File: config.mk
export PLATFORM = asap7
export DESIGN_NAME = acc_cpu_core
export DESIGN_NICKNAME = d
export VERILOG_FILES = /design/src/rtl/acc_cpu_core.sv
export SDC_FILE = /design/constraint.sdc
export NUM_CORES = 1
export LEC_CHECK = 0
export ABC_AREA = 1
export BUFFER_PORTS_ARGS = -buffer_cell BUFx2_ASAP7_75t_R
export CORE_UTILIZATION = 40
export CORNER = BC
export DETAILED_ROUTE_END_ITERATION = 10
export PLACE_DENSITY = 0.62
export RECOVER_POWER = 25
export REMOVE_ABC_BUFFERS = 1
export SLEW_MARGIN = 30
export SYNTH_ARGS = -nofsm -noshare
export SYNTH_HDL_FRONTEND = slang
export SYNTH_SLANG_ARGS = --single-unit
File: constraint.sdc
# times in ps, capacitances in fF
create_clock -name clk -period 220 [get_ports clk]
set_clock_uncertainty 10 [all_clocks]
set_input_delay 0 -clock clk [delete_from_list [all_inputs] [get_ports clk]]
set_output_delay 0 -clock clk [all_outputs]
set_load 3 [all_outputs]
File: src/rtl/acc_cpu_core.sv
// Accumulator CPU core: single-accumulator machine with a synchronous
// external memory port and a valid/ready input port.
module acc_cpu_core #(
  parameter int unsigned DATA_W = 8,
  parameter int unsigned ADDR_W = 5
) (
  input  logic              clk,
  input  logic              rst_n,
  output logic [ADDR_W-1:0] mem_addr,
  output logic              mem_re,
  output logic              mem_we,
  output logic [DATA_W-1:0] mem_wdata,
  input  logic [DATA_W-1:0] mem_rdata,
  input  logic [DATA_W-1:0] in_data,
  input  logic              in_valid,
  output logic              in_ready,
  output logic [DATA_W-1:0] acc,
  output logic              Aeq0,
  output logic              Apos,
  output logic              carry,
  output logic              overflow,
  output logic [ADDR_W-1:0] pc,
  output logic              halted
);

  localparam int unsigned MSB = DATA_W - 1;

  typedef enum logic [2:0] {
    S_FETCH, S_DECODE, S_EXEC, S_WB, S_INWAIT, S_HALT
  } state_t;

  typedef enum logic [2:0] {
    OP_LOAD, OP_STORE, OP_ADD, OP_SUB, OP_IN, OP_JZ, OP_JPOS, OP_HALT
  } op_t;

  state_t            state;
  state_t            state_nx;
  op_t               ir_op;
  logic [ADDR_W-1:0] ir_addr;
  logic [DATA_W:0]   sum;
  logic [DATA_W:0]   diff;
  logic              add_ovf;
  logic              sub_ovf;

  // Arithmetic against the word returned by memory in WB
  always_comb begin
    sum     = {1'b0, acc} + {1'b0, mem_rdata};
    diff    = {1'b0, acc} - {1'b0, mem_rdata};
    add_ovf = (acc[MSB] == mem_rdata[MSB]) && (sum[MSB] != acc[MSB]);
    sub_ovf = (acc[MSB] != mem_rdata[MSB]) && (diff[MSB] != acc[MSB]);
  end

  assign Aeq0      = (acc == '0);
  assign Apos      = ~acc[MSB];
  assign mem_wdata = acc;

  // State register
  always_ff @(posedge clk or negedge rst_n) begin
    if (!rst_n) state <= S_FETCH;
    else        state <= state_nx;
  end

  // Next state and strobes; strobes are forced low while reset is held
  always_comb begin
    state_nx = state;
    mem_addr = pc;
    mem_re   = 1'b0;
    mem_we   = 1'b0;
    in_ready = 1'b0;
    halted   = 1'b0;
    case (state)
      S_FETCH: begin
        mem_re   = 1'b1;
        state_nx = S_DECODE;
      end
      S_DECODE: state_nx = S_EXEC;
      S_EXEC: begin
        case (ir_op)
          OP_LOAD, OP_ADD, OP_SUB: begin
            mem_addr = ir_addr;
            mem_re   = 1'b1;
            state_nx = S_WB;
          end
          OP_STORE: begin
            mem_addr = ir_addr;
            mem_we   = 1'b1;
            state_nx = S_FETCH;
          end
          OP_IN:   state_nx = S_INWAIT;
          OP_HALT: state_nx = S_HALT;
          default: state_nx = S_FETCH;
        endcase
      end
      S_WB: state_nx = S_FETCH;
      S_INWAIT: begin
        in_ready = 1'b1;
        if (in_valid) state_nx = S_FETCH;
      end
      S_HALT: halted = 1'b1;
      default: state_nx = S_FETCH;
    endcase
    if (!rst_n) begin
      mem_re   = 1'b0;
      mem_we   = 1'b0;
      in_ready = 1'b0;
      halted   = 1'b0;
    end
  end

  // Datapath: instruction register, program counter, accumulator and flags
  always_ff @(posedge clk or negedge rst_n) begin
    if (!rst_n) begin
      ir_op    <= OP_LOAD;
      ir_addr  <= '0;
      pc       <= '0;
      acc      <= '0;
      carry    <= 1'b0;
      overflow <= 1'b0;
    end else begin
      case (state)
        S_DECODE: begin
          ir_op   <= op_t'(mem_rdata[MSB -: 3]);
          ir_addr <= mem_rdata[ADDR_W-1:0];
          pc      <= pc + ADDR_W'(1);
        end
        S_EXEC: begin
          if (ir_op == OP_JZ && acc == '0)    pc <= ir_addr;
          if (ir_op == OP_JPOS && !acc[MSB])  pc <= ir_addr;
        end
        S_WB: begin
          case (ir_op)
            OP_LOAD: acc <= mem_rdata;
            OP_ADD: begin
              acc      <= sum[DATA_W-1:0];
              carry    <= sum[DATA_W];
              overflow <= add_ovf;
            end
            OP_SUB: begin
              acc      <= diff[DATA_W-1:0];
              carry    <= diff[DATA_W];
              overflow <= sub_ovf;
            end
            default: ;
          endcase
        end
        S_INWAIT: if (in_valid) acc <= in_data;
        default: ;
      endcase
    end
  end

endmodule

### Word level (Yosys, flattened, before mapping)

Index checks and enable logic that the tools add are counted.

| word-level totals | value |
|---|---|
| register bits | 26 |
| bits of input ports | 19 |
| word-level logic and storage cells | 71 |

| cells by class | value |
|---|---|
| equal/unequal tests | 19 |
| bitwise gates (word level) | 2 |
| add/sub/neg operators | 3 |
| muxes and demuxes | 23 |
| reduce and logical (&&, ||, !) cells | 17 |

Operator list:

| operator | number |
|---|---|
| 8-bit case mux with 3 select lines | 1 |
| 5-bit two-way mux | 4 |
| 3-bit equality test, second input constant | 6 |
| 8-bit case mux with 2 select lines | 1 |
| 3-bit case mux with 5 select lines | 1 |
| 3-bit by 2-bit equality test with 1-bit output, second input constant | 4 |
| 5-bit case mux with 2 select lines | 1 |
| 8-bit by 8-bit adder with 9-bit output | 1 |
| 1-bit two-way mux | 9 |
| 3-bit case mux with 3 select lines | 1 |
| 8-bit by 8-bit subtractor with 9-bit output | 1 |
| 8-bit zero test | 1 |
| 8-bit two-way mux | 1 |
| 3-bit by 1-bit equality test with 1-bit output, second input constant | 2 |
| 3-bit zero test | 2 |
| 1-bit case mux with 2 select lines | 3 |
| 2-bit AND reduction | 3 |
| 2-bit nonzero test | 3 |
| 5-bit by 1-bit adder with 5-bit output, second input constant | 1 |
| 1-bit logical AND | 4 |
| 4-bit by 3-bit != test with 1-bit output, second input constant | 1 |
| 4-bit OR reduction | 1 |
| 3-bit two-way mux | 1 |
| 1-bit != test | 3 |
| 7 further kinds | 8 |

### Logic depth before layout (Yosys ltp)

Gate-level depths: netlist of run 1.

| logic depth | value |
|---|---|
| depth after elaboration | 5 |
| gate-level depth with buffers | 12 |

### Worst setup path after synthesis of run 1

No wires, ideal clock.

| timing | value |
|---|---|
| kind | flip-flop to flip-flop |
| from | register acc[0] |
| to | register acc[4] |
| cell stages (with the launch flop) | 12 |
| setup slack | -2.9 ps |
| buffers on the path | 0 |
| arrival | 197.9 ps |
| clock period less this slack | 222.9 ps |
| library setup time | 15.0 ps |
| path through | DFFASRHQNx1 -> INVx2 -> NAND2x1 -> INVx1 -> FAx1 -> INVx1 -> NAND2x1 -> AOI21x1 -> XOR2x2 -> AO21x1 -> OAI21x1 -> NAND2x1 |

| on the way | value |
|---|---|
| longest elaborated chain between the ends | 3 |

Ends and longest elaborated chain:

| item | line | source |
|---|---|---|
| from (decl) | 17 | `output logic [DATA_W-1:0] acc,` |
| from (signal assigned) | 132 | `OP_LOAD: acc <= mem_rdata;` |
| from (signal assigned) | 134 | `acc <= sum[DATA_W-1:0];` |
| from (signal assigned) | 139 | `acc <= diff[DATA_W-1:0];` |
| 8-bit by 8-bit subtractor with 9-bit output / 8-bit by 8-bit adder with 9-bit output (equally long branches) | 48, 47 |  |
| 8-bit case mux with 3 select lines * | 131 | `case (ir_op)` |
| 8-bit case mux with 2 select lines * | 120 | `case (state)` |

Mark *: on every way between the ends. The rest lies on a longest branch, timed or not.
A chain may end at the register's enable or synchronous reset.

### Final worst setup path of run 1

Ends and elaborated chain as after synthesis.

==> reports/results.txt, run 1 <==
Slew at the pin with the worst max-slew slack: 62.22 ps
Most common cell on crit path: INVx1
Worst path top cell family by delay: flip-flops
Minimum clock period: 222.5 ps
CTS Buf Count: 3
PnR worst setup slack: -2.532 ps
Status: finished, violations left
# DRC: 0
M3 WL: 448 um
Area fraction of the dominant cell type after synthesis: 25.25%
Die W: 11.88 um
Fmax: 4.494 GHz
Largest net degree at the start of global routing: 18
Most frequent cells in the layout: BUFx2 (115), NOR2x1 (49), INVx1 (43), NAND2x1 (31)
Routed wire length: 873 um
Slew Viols, Final: 0
Hold WC Path Type: in -> reg
Max-slew headroom: 80.56%
Post-synthesis register bit count: 26
Detail Placement HPWL: 675.1 um
Reg clk slew, reported paths: 35 ps
Worst EP required: 236 ps
Initial Util: 40.86%
ANT cells: 0
Commonest non-fill, non-tap cell in the layout: BUFx2
Violated checks: setup timing
# rows: 36
Critical Path, Cell by Cell: NAND2x1 > INVx1 > FAx1 > INVx1 > NOR2x1 > INVx1 > OA21x2 > AOI21x1 > OA21x2 > OAI21x1 > NAND2x1
CTS Sinks: 26
Pwr/cell area: 42950 nW/um^2
CTS root buf: BUFx2
Peak supply drop: 11010 uV
Synth unique cells: 35
CP max-delay cell: DFFASRHQNx1
Total global routing overflow: 0
Crit path largest cell delay: 56 ps
Vias in the first global route: 3183
Fillers: 546
Synthesized cell area: 39.03 um^2
Multi-input gate area: 25.47 um^2
Num ports: 53
IO Port Bufs: 52
Final period util: 101.2%
M2 WL: 321 um
Post-synthesis area per instance: 0.1165 um^2
Area leader, netlist: DFFASRHQNx1
CP Launch Type: register
R2r setup slk: -3 ps
Max clock buf depth: 2
Final antenna-violating net count: 0
First-pass GRT wire length: 1421 um
Total global-route track usage: 7.824%
DR vias: 3292
Final Hold Fails: 0
Core area: 95.53 um^2
Share of layout cells above drive strength 1: 44.11%
Area grow syn2layout: 34.85%
RSZ-0062 raised after global routing: yes
Vias per std cell: 5.837
Ys Warns: 1
Mapped Cells: 335
Pre-CTS WS: -3.408 ps
Worst-skew pair later-pin latency: 39 ps
Leakage Power: 29.46 nW
WL M4: 79 um
Initial DRC Count: 28
Crit Path Class: reg -> reg
Die Ht: 11.88 um
Drt pass-1 iters: 3
WP buf/inv: 3
Post-route total power: 2.260 mW
Max cap viols: 0
TritonCTS clock tree: built
Setup violators final: 1
CP endpoint kind: register
Register area: 9.856 um^2
WL/cell: 1.548 um
Post-synthesis sequential area ratio: 25.25%
H-Tree Depth: 1
Nets: 514
Synth area leaders: DFFASRHQNx1 (25%), NOR2x1 (11%), NAND2x1 (7.4%)
Die area: 141.1 um^2
Worst EP arrival: 239 ps
Crit path max fanout: 3
Placer congestion estimate: 0.5213
[synth_stat cells]
library cell   n
OAI22x1        1
INVx2          8
BUFx2         13
OA22x2         1
NAND2x1       33
NOR3x1         1
NOR2x1        49
AND4x1         3
XNOR2x2        2
AOI221x1       1
OR5x1          1
AOI21x1       20
BUFx3          2
NAND2x2        7
INVx1         45
AO22x1         2
AO221x1        1
AO32x1         1
AOI22x1        2
NOR2x2         7
TIEHIx1        1
NAND3x1        4
AO21x1        29
BUFx6f         1
OA211x2        1
OA21x2        16
OR2x2          1
MAJx2          2
OAI21x1       23
AND2x2         6
DFFASRHQNx1   26
FAx1           2
XOR2x2        11
INVx3          3
AND3x1         9
[tightest hold or removal path: cells and delay by family]
kind	cells	cell delay [ps]
compound gates	1	14
buf+inv	3	51
[per-stage QoR]
| stage | instance area (um^2) | std cells | setup TNS (ps) | hold WS (ps) | utilization [%] |
|---|---|---|---|---|---|
| after floorplan | 38.86 | 344 | -19.60 | -26.90 | - |
| after global placement | 46.90 | 492 | 0 | -3.954 | 49.10 |
| after detailed placement | 46.90 | 492 | -3.408 | -4.057 | 49.10 |
| after CTS | 51.92 | 558 | -0.002359 | 0.8781 | 54.35 |
| after global routing | 52.63 | 564 | -17.25 | 1.480 | 55.10 |
| final | 52.63 | 564 | -2.532 | 0.7892 | 55.10 |
[worst paths after layout]
path | from | endpoint | depth (start not counted)
max | acc[0]$_DFFE_PN0P_ | acc[4]$_DFFE_PN0P_ | 11
min | mem_rdata[1] | ir_addr[1]$_DFFE_PN0P_ | 4
max reg2reg | acc[0]$_DFFE_PN0P_ | acc[4]$_DFFE_PN0P_ | 11
min reg2reg | pc[2]$_DFFE_PN0P_ | pc[2]$_DFFE_PN0P_ | 1
max in group asynchronous | rst_n | ir_addr[1]$_DFFE_PN0P_ | 7
min in group asynchronous | rst_n | state[0]$_DFFE_PN0P_ | 6
[repair_timing]
item | CTS | global route
hold endpoints to repair | 45 | 0
endpoints found under the setup margin | 7 | 11
pin swaps | 3 | 4
gates cloned | 0 | 1
setup buffers | 3 | 5
resized for setup | 1 | 4
hold buffers | 59 | 0
[area by class of cell]
| class | instances | share of cell area [%] |
|---|---|---|
| Clock buffer | 4 | 0.7479 |
| Timing Repair Buffer | 143 | 20.89 |
| Multi-Input combinational cell | 237 | 48.39 |
| Tie cell | 26 | 2.161 |
| Inverter | 56 | 5.097 |
| Sequential cell | 26 | 18.73 |
| Tap cell | 72 | 3.989 |
[metal layers]
| metal | share of wire, % | GRT usage (%) |
|---|---|---|
| M4 | 9.0 | 1.861 |
| M2 | 37 | 17.53 |
| M7 | 0 | 0 |
| M6 | 0 | 0 |
| M3 | 51 | 16.90 |
| M5 | 2.7 | 1.476 |
[registers in the layout (all words and copies together), names as in the netlist]
signal    flops
acc           8
carry         1
ir_addr       5
ir_op         3
overflow      1
pc            5
state         3
[power breakdown]
| part | total, mW | switching (mW) | internal (mW) |
|---|---|---|---|
| combinational | 1.77 | 0.981 | 0.789 |
| sequential | 0.392 | 0.0846 | 0.307 |
| clock | 0.0987 | 0.0594 | 0.0394 |
| total | 2.26 | 1.12 | 1.14 |
[cell families (layout without fill, tap and decap cells)]
kind of cell             after synthesis  in the layout  share of synthesized area [%]
adder cells (fa/ha/maj)                4              4                          1.718
buffers and inverters                 72            203                          10.05
flip-flops                            26             26                          25.25
XOR/XNOR                              13             13                          5.342
AO/OA/AOI/OAI                         98             98                          27.19
AND/OR/NAND/NOR                      121            122                          30.33
other                                  1             26                         0.1121
(Power assumes the default switching activity.)
==> run 2: changes to the inputs <==
- CELL_PAD_IN_SITES_DETAIL_PLACEMENT: default -> 1
- CELL_PAD_IN_SITES_GLOBAL_PLACEMENT: default -> 1
- PLACE_DENSITY: 0.62 -> 0.77
- SKIP_CTS_REPAIR_TIMING: default -> 1
- SLEW_MARGIN: 30 -> default
==> run 2 against run 1 <==
The run still ends with setup timing unresolved. Hold slack worse by 0.28 ps. Global-route usage barely moved. Register-to-register slack worse by 7 ps. Die area did not move. Flip-flop and latch count did not move. Power grew 1.1%. Utilization increased by 0.26 points. Clock power fell by 16%. Combinational power barely moved. First-iteration DRC count grew 64%. Setup slack worse by 6.5 ps. Critical path depth unchanged. Critical endpoint unchanged.
==> reports/results.txt, run 2 (synthesis results as in run 1) <==
CP Launch Type: register
PnR worst setup slack: -9.075 ps (-6.543 ps)
Max clock buf depth: 2 (unchanged)
DR vias: 3379 (+2.6%)
Setup TNS: -14.81 ps (-12.28 ps)
Placed Instances: 489 (-0.61%)
Initial Util: 40.86% (unchanged)
Worst EP arrival: 248 ps (+9 ps)
Biggest regs: acc: 8 flops, ir_addr: 5 flops, pc: 5 flops
Detail Placement HPWL: 734.8 um (+8.8%)
CTS Buf Count: 3 (unchanged)
Die Ht: 11.88 um (unchanged)
ANT cells: 0 (unchanged)
CTS root buf: BUFx2
CP endpoint kind: register
Final antenna-violating net count: 0 (unchanged)
Max FFs per register: 8 (unchanged)
CTS Sinks: 26 (unchanged)
IO Port Bufs: 52 (unchanged)
Pre-CTS WS: -5.589 ps (-2.181 ps)
Leakage Power: 29.64 nW (+0.61%)
First-pass GRT wire length: 1419 um (-0.14%)
Reg clk slew, reported paths: 38 ps (+3 ps)
Core area: 95.53 um^2 (unchanged)
Peak supply drop: 9546 uV (-13%)
Fin util: 55.36% (+0.26 points)
WL/cell: 1.780 um (+15%)
# DRC: 0 (unchanged)
TritonCTS clock tree: built
Vias per std cell: 5.959 (+2.1%)
Fmax: 4.365 GHz (-2.9%)
Most frequent cells in the layout: BUFx2 (114), NOR2x1 (49), INVx1 (42), BUFx3 (33), NAND2x1 (31)
Finished Layout Cells: 567 (+0.53%)
Area grow syn2layout: 35.49%
Share of layout cells above drive strength 1: 44.65% (+0.54 points)
Largest net degree at the start of global routing: 18 (unchanged)
Slew at the pin with the worst max-slew slack: 62.65 ps (+0.4309 ps)
H-Tree Depth: 1 (unchanged)
Slew Viols, Final: 0 (unchanged)
Nets: 517 (+0.58%)
Die W: 11.88 um (unchanged)
Total global routing overflow: 0 (unchanged)
Post-route total power: 2.284 mW (+1.1%)
Total global-route track usage: 7.845% (+0.021 points)
Register with the most flip-flops: acc
Pwr/cell area: 43190 nW/um^2 (+0.58%)
Status: finished, violations left
Placer congestion estimate: 0.5286 (+1.4%)
Vias in the first global route: 3055 (-4.0%)
Minimum clock period: 229.1 ps (+6.543 ps)
Max cap viols: 0 (unchanged)
Final period util: 104.1% (+3.0 points)
Setup violators final: 3 (+2)
Drt pass-1 iters: 3 (unchanged)
Num ports: 53 (unchanged)
Final Hold Fails: 0 (unchanged)
Violated checks: setup timing
# rows: 36 (unchanged)
Worst-skew pair later-pin latency: 40 ps (about the same)
Commonest non-fill, non-tap cell in the layout: BUFx2
Max-slew headroom: 80.42% (-0.13 points)
Initial DRC Count: 46 (+64%)
Die area: 141.1 um^2 (unchanged)
Routed wire length: 1009 um (+16%)
RSZ-0062 raised after global routing: yes
Crit path max fanout: 4 (+1)
Crit Path Class: reg -> reg
Worst EP required: 238 ps (+2 ps)
Hold WC Path Type: in -> reg
[run 2: metal layers]
metal / wire length, um / global-route usage [%] / part of all wire [%]
M2: 376 / 17.86 / 37
M3: 534 / 16.70 / 53
M4: 70 / 1.657 / 6.9
M5: 28 / 1.717 / 2.8
M6: 0 / 0 / 0
M7: 0 / 0 / 0
[run 2: worst paths after layout]
kind | startpoint | endpoint | slack (ps) | cells past startpoint
setup reg to reg | acc[0]$_DFFE_PN0P_ | acc[4]$_DFFE_PN0P_ | -9 | 11
setup / recovery | acc[0]$_DFFE_PN0P_ | acc[4]$_DFFE_PN0P_ | -9 | 11
max in group asynchronous | rst_n | overflow$_DFFE_PN0P_ | 132 | 7
hold / removal | in_valid | acc[3]$_DFFE_PN0P_ | 0.5 | 6
hold reg to reg | pc[2]$_DFFE_PN0P_ | pc[2]$_DFFE_PN0P_ | 29 | 1
min in group asynchronous | rst_n | pc[0]$_DFFE_PN0P_ | 10 | 6
[run 2: per-stage QoR]
step	area, um^2	hold WS (ps)
final	52.88	0.5101
after global routing	52.88	2.035
after CTS	46.87	-49.92
after detailed placement	46.58	-2.935
after global placement	46.58	-3.286
after floorplan	38.86	-26.90
[run 2: area by class of cell]
type,instances,area (um^2)
clock buffers,3,0.2187
clock inverters,1,0.07290
fillers,764,42.65
inverters,56,2.697
multi-input cells,237,25.53
flip-flops and latches,26,9.856
well taps,72,2.100
tie cells,26,1.137
repair buffers,146,11.27
[run 2: where the power goes]
part / total [mW] / internal (mW) / switching [mW]
combinational: 1.80 / 0.803 / 0.998
sequential: 0.401 / 0.307 / 0.0937
clock: 0.0833 / 0.0217 / 0.0617
total: 2.28 / 1.13 / 1.15
[run 2: worst max-delay path, cell delays in order (launching register included)]
cell and delay, ps:
DFFASRHQNx1 59, NAND2x1 19, INVx2 9, FAx1 22
INVx1 15, NOR2x1 12, INVx1 7, OA21x2 19
AOI21x1 9, OA21x2 19, OAI21x1 8, NAND2x1 8
==> run 3: changes to the inputs <==
- clock period: 220 -> 205 ps (I/O delays scaled with it)
==> run 3 against run 2 <==
Clock power fell by 5.3%. Design area rose by 4.2%. Maximum frequency rose by 4.3%. Sequential share of layout area fell by 0.75 points. Critical path depth did not move. Cell count rose by 3.5%. The flow still finishes with violations (setup timing).
==> reports/results.txt, run 3 (synthesis results as in run 1) <==
Nets: 538 (+4.1%)
Placed Instances: 507 (+3.7%)
Hold WC Path Type: in -> async
Status: finished, violations left
Setup TNS: -56.98 ps (-42.16 ps)
WL/cell: 1.777 um (-0.15%)
Final period util: 107.2% (+3.0 points)
CP endpoint kind: register
Worst EP required: 221 ps (-18 ps)
Finished Layout Cells: 587 (+3.5%)
CP Launch Type: register
Core area: 95.53 um^2 (unchanged)
Final antenna-violating net count: 0 (unchanged)
First-pass GRT wire length: 1458 um (+2.7%)
Slew Viols, Final: 0 (unchanged)
PnR worst setup slack: -14.66 ps (-5.589 ps)
Max FFs per register: 8 (unchanged)
Die Ht: 11.88 um (unchanged)
Share of layout cells above drive strength 1: 47.18% (+2.5 points)
Drt pass-1 iters: 3 (unchanged)
Max clock buf depth: 2 (unchanged)
Initial DRC Count: 50 (+8.7%)
Num ports: 53 (unchanged)
Register with the most flip-flops: acc
IO Port Bufs: 52 (unchanged)
Violated checks: setup timing
ANT cells: 0 (unchanged)
Leakage Power: 32.04 nW (+8.1%)
# rows: 36 (unchanged)
Max cap viols: 0 (unchanged)
Vias per std cell: 5.981 (+0.37%)
Crit path max fanout: 3 (-1)
Fmax: 4.552 GHz (+4.3%)
Placer congestion estimate: 0.5267 (-0.36%)
Most frequent cells in the layout: BUFx2 (109), BUFx3 (53), NOR2x1 (48), INVx1 (42), NAND2x1 (32)
Detail Placement HPWL: 751.3 um (+2.2%)
Die area: 141.1 um^2 (unchanged)
RR Startpoint: acc[0]$_DFFE_PN0P_
Die W: 11.88 um (unchanged)
Critical path origin: acc[0]$_DFFE_PN0P_
Minimum clock period: 219.7 ps (-9.411 ps)
Total global-route track usage: 8.109% (+0.26 points)
Setup violators final: 10 (+7)
RSZ-0062 raised after global routing: yes
Routed wire length: 1043 um (+3.4%)
Final Hold Fails: 0 (unchanged)
Max-slew headroom: 84.56% (+4.1 points)
Vias in the first global route: 3133 (+2.6%)
# DRC: 0 (unchanged)
Initial Util: 40.86% (unchanged)
H-Tree Depth: 1 (unchanged)
CTS Sinks: 26 (unchanged)
TritonCTS clock tree: built
Worst EP arrival: 235 ps (-12 ps)
Peak supply drop: 13910 uV (+46%)
DR vias: 3511 (+3.9%)
Area grow syn2layout: 41.16%
CTS root buf: BUFx2
Fillers: 801 (+4.8%)
Commonest non-fill, non-tap cell in the layout: BUFx2
Reg clk slew, reported paths: 33 ps (-6 ps)
CTS Buf Count: 3 (unchanged)
Biggest regs: acc: 8 flops, ir_addr: 5 flops, pc: 5 flops
Largest net degree at the start of global routing: 18 (unchanged)
Crit Path Class: reg -> reg
Worst-skew pair later-pin latency: 38 ps (-2 ps)
Total global routing overflow: 0 (unchanged)
Slew at the pin with the worst max-slew slack: 49.40 ps (-13.25 ps)
Pwr/cell area: 47410 nW/um^2 (+9.8%)
==> run 3: power breakdown <==
part	internal [mW]	switching (mW)
Sequential	0.329	0.0879
Clock	0.0202	0.0587
Combinational	0.993	1.12
==> run 3: area by class of cell <==
class                      instances  area [um^2]  area share (%)
clock buffer                       3       0.2187          0.3969
sequential                        26        9.856           17.89
multi-input combinational        238        25.70           46.65
timing repair buffer             166        13.38           24.29
tie                               26        1.137           2.064
inverter                          56        2.697           4.895
tap                               72        2.100           3.811
==> run 3: worst paths after layout <==
check / end / slack (ps) / cells past startpoint
min: state[1]$_DFFE_PN0P_ / 0.7 / 5
max: acc[4]$_DFFE_PN0P_ / -15 / 11
max in group asynchronous: acc[2]$_DFFE_PN0P_ / 129 / 6
min reg2reg: pc[2]$_DFFE_PN0P_ / 30 / 1
max reg2reg: acc[4]$_DFFE_PN0P_ / -15 / 11
min in group clk: state[2]$_DFFE_PN0P_ / 3 / 6
==> run 3: per-layer routing <==
metal  GRT usage [%]  vias to the layer above  wire, um
M2             18.18                     1932       380
M4             1.890                       29        76
M5             1.747                        0        26
M3             17.36                      150       560
M6                 0                        0         0
M7                 0                        -         0
M1                 -                     1400         -
==> run 3: critical path, cell delays in order, from the launching register on <==
cell and delay (ps):
DFFASRHQNx1 55, NAND2x1 17, INVx2 9, FAx1 21, INVx1 14, NOR2x1 12
INVx1 7, OA21x2 19, AOI21x1 9, OA21x2 18, OAI21x1 8, NAND2x1 8
==> run 3: per-stage QoR <==
| step | instance area, um^2 | utilization, % | hold WS [ps] | power, mW | worst slack [ps] |
|---|---|---|---|---|---|
| 3_5_place_dp | 48.27 | 50.53 | -2.746 | 2.288 | -11.53 |
| 5_1_grt | 55.10 | 57.68 | 1.057 | 2.712 | -24.03 |
| 2_1_floorplan | 38.86 | - | -26.90 | 1.807 | -23.38 |
| 6_report | 55.10 | 57.68 | 0.6641 | 2.612 | -14.66 |
| 3_3_place_gp | 48.27 | 50.53 | -2.936 | 2.265 | -7.501 |
| 4_1_cts | 48.49 | 50.76 | -48.29 | 2.368 | -41.69 |
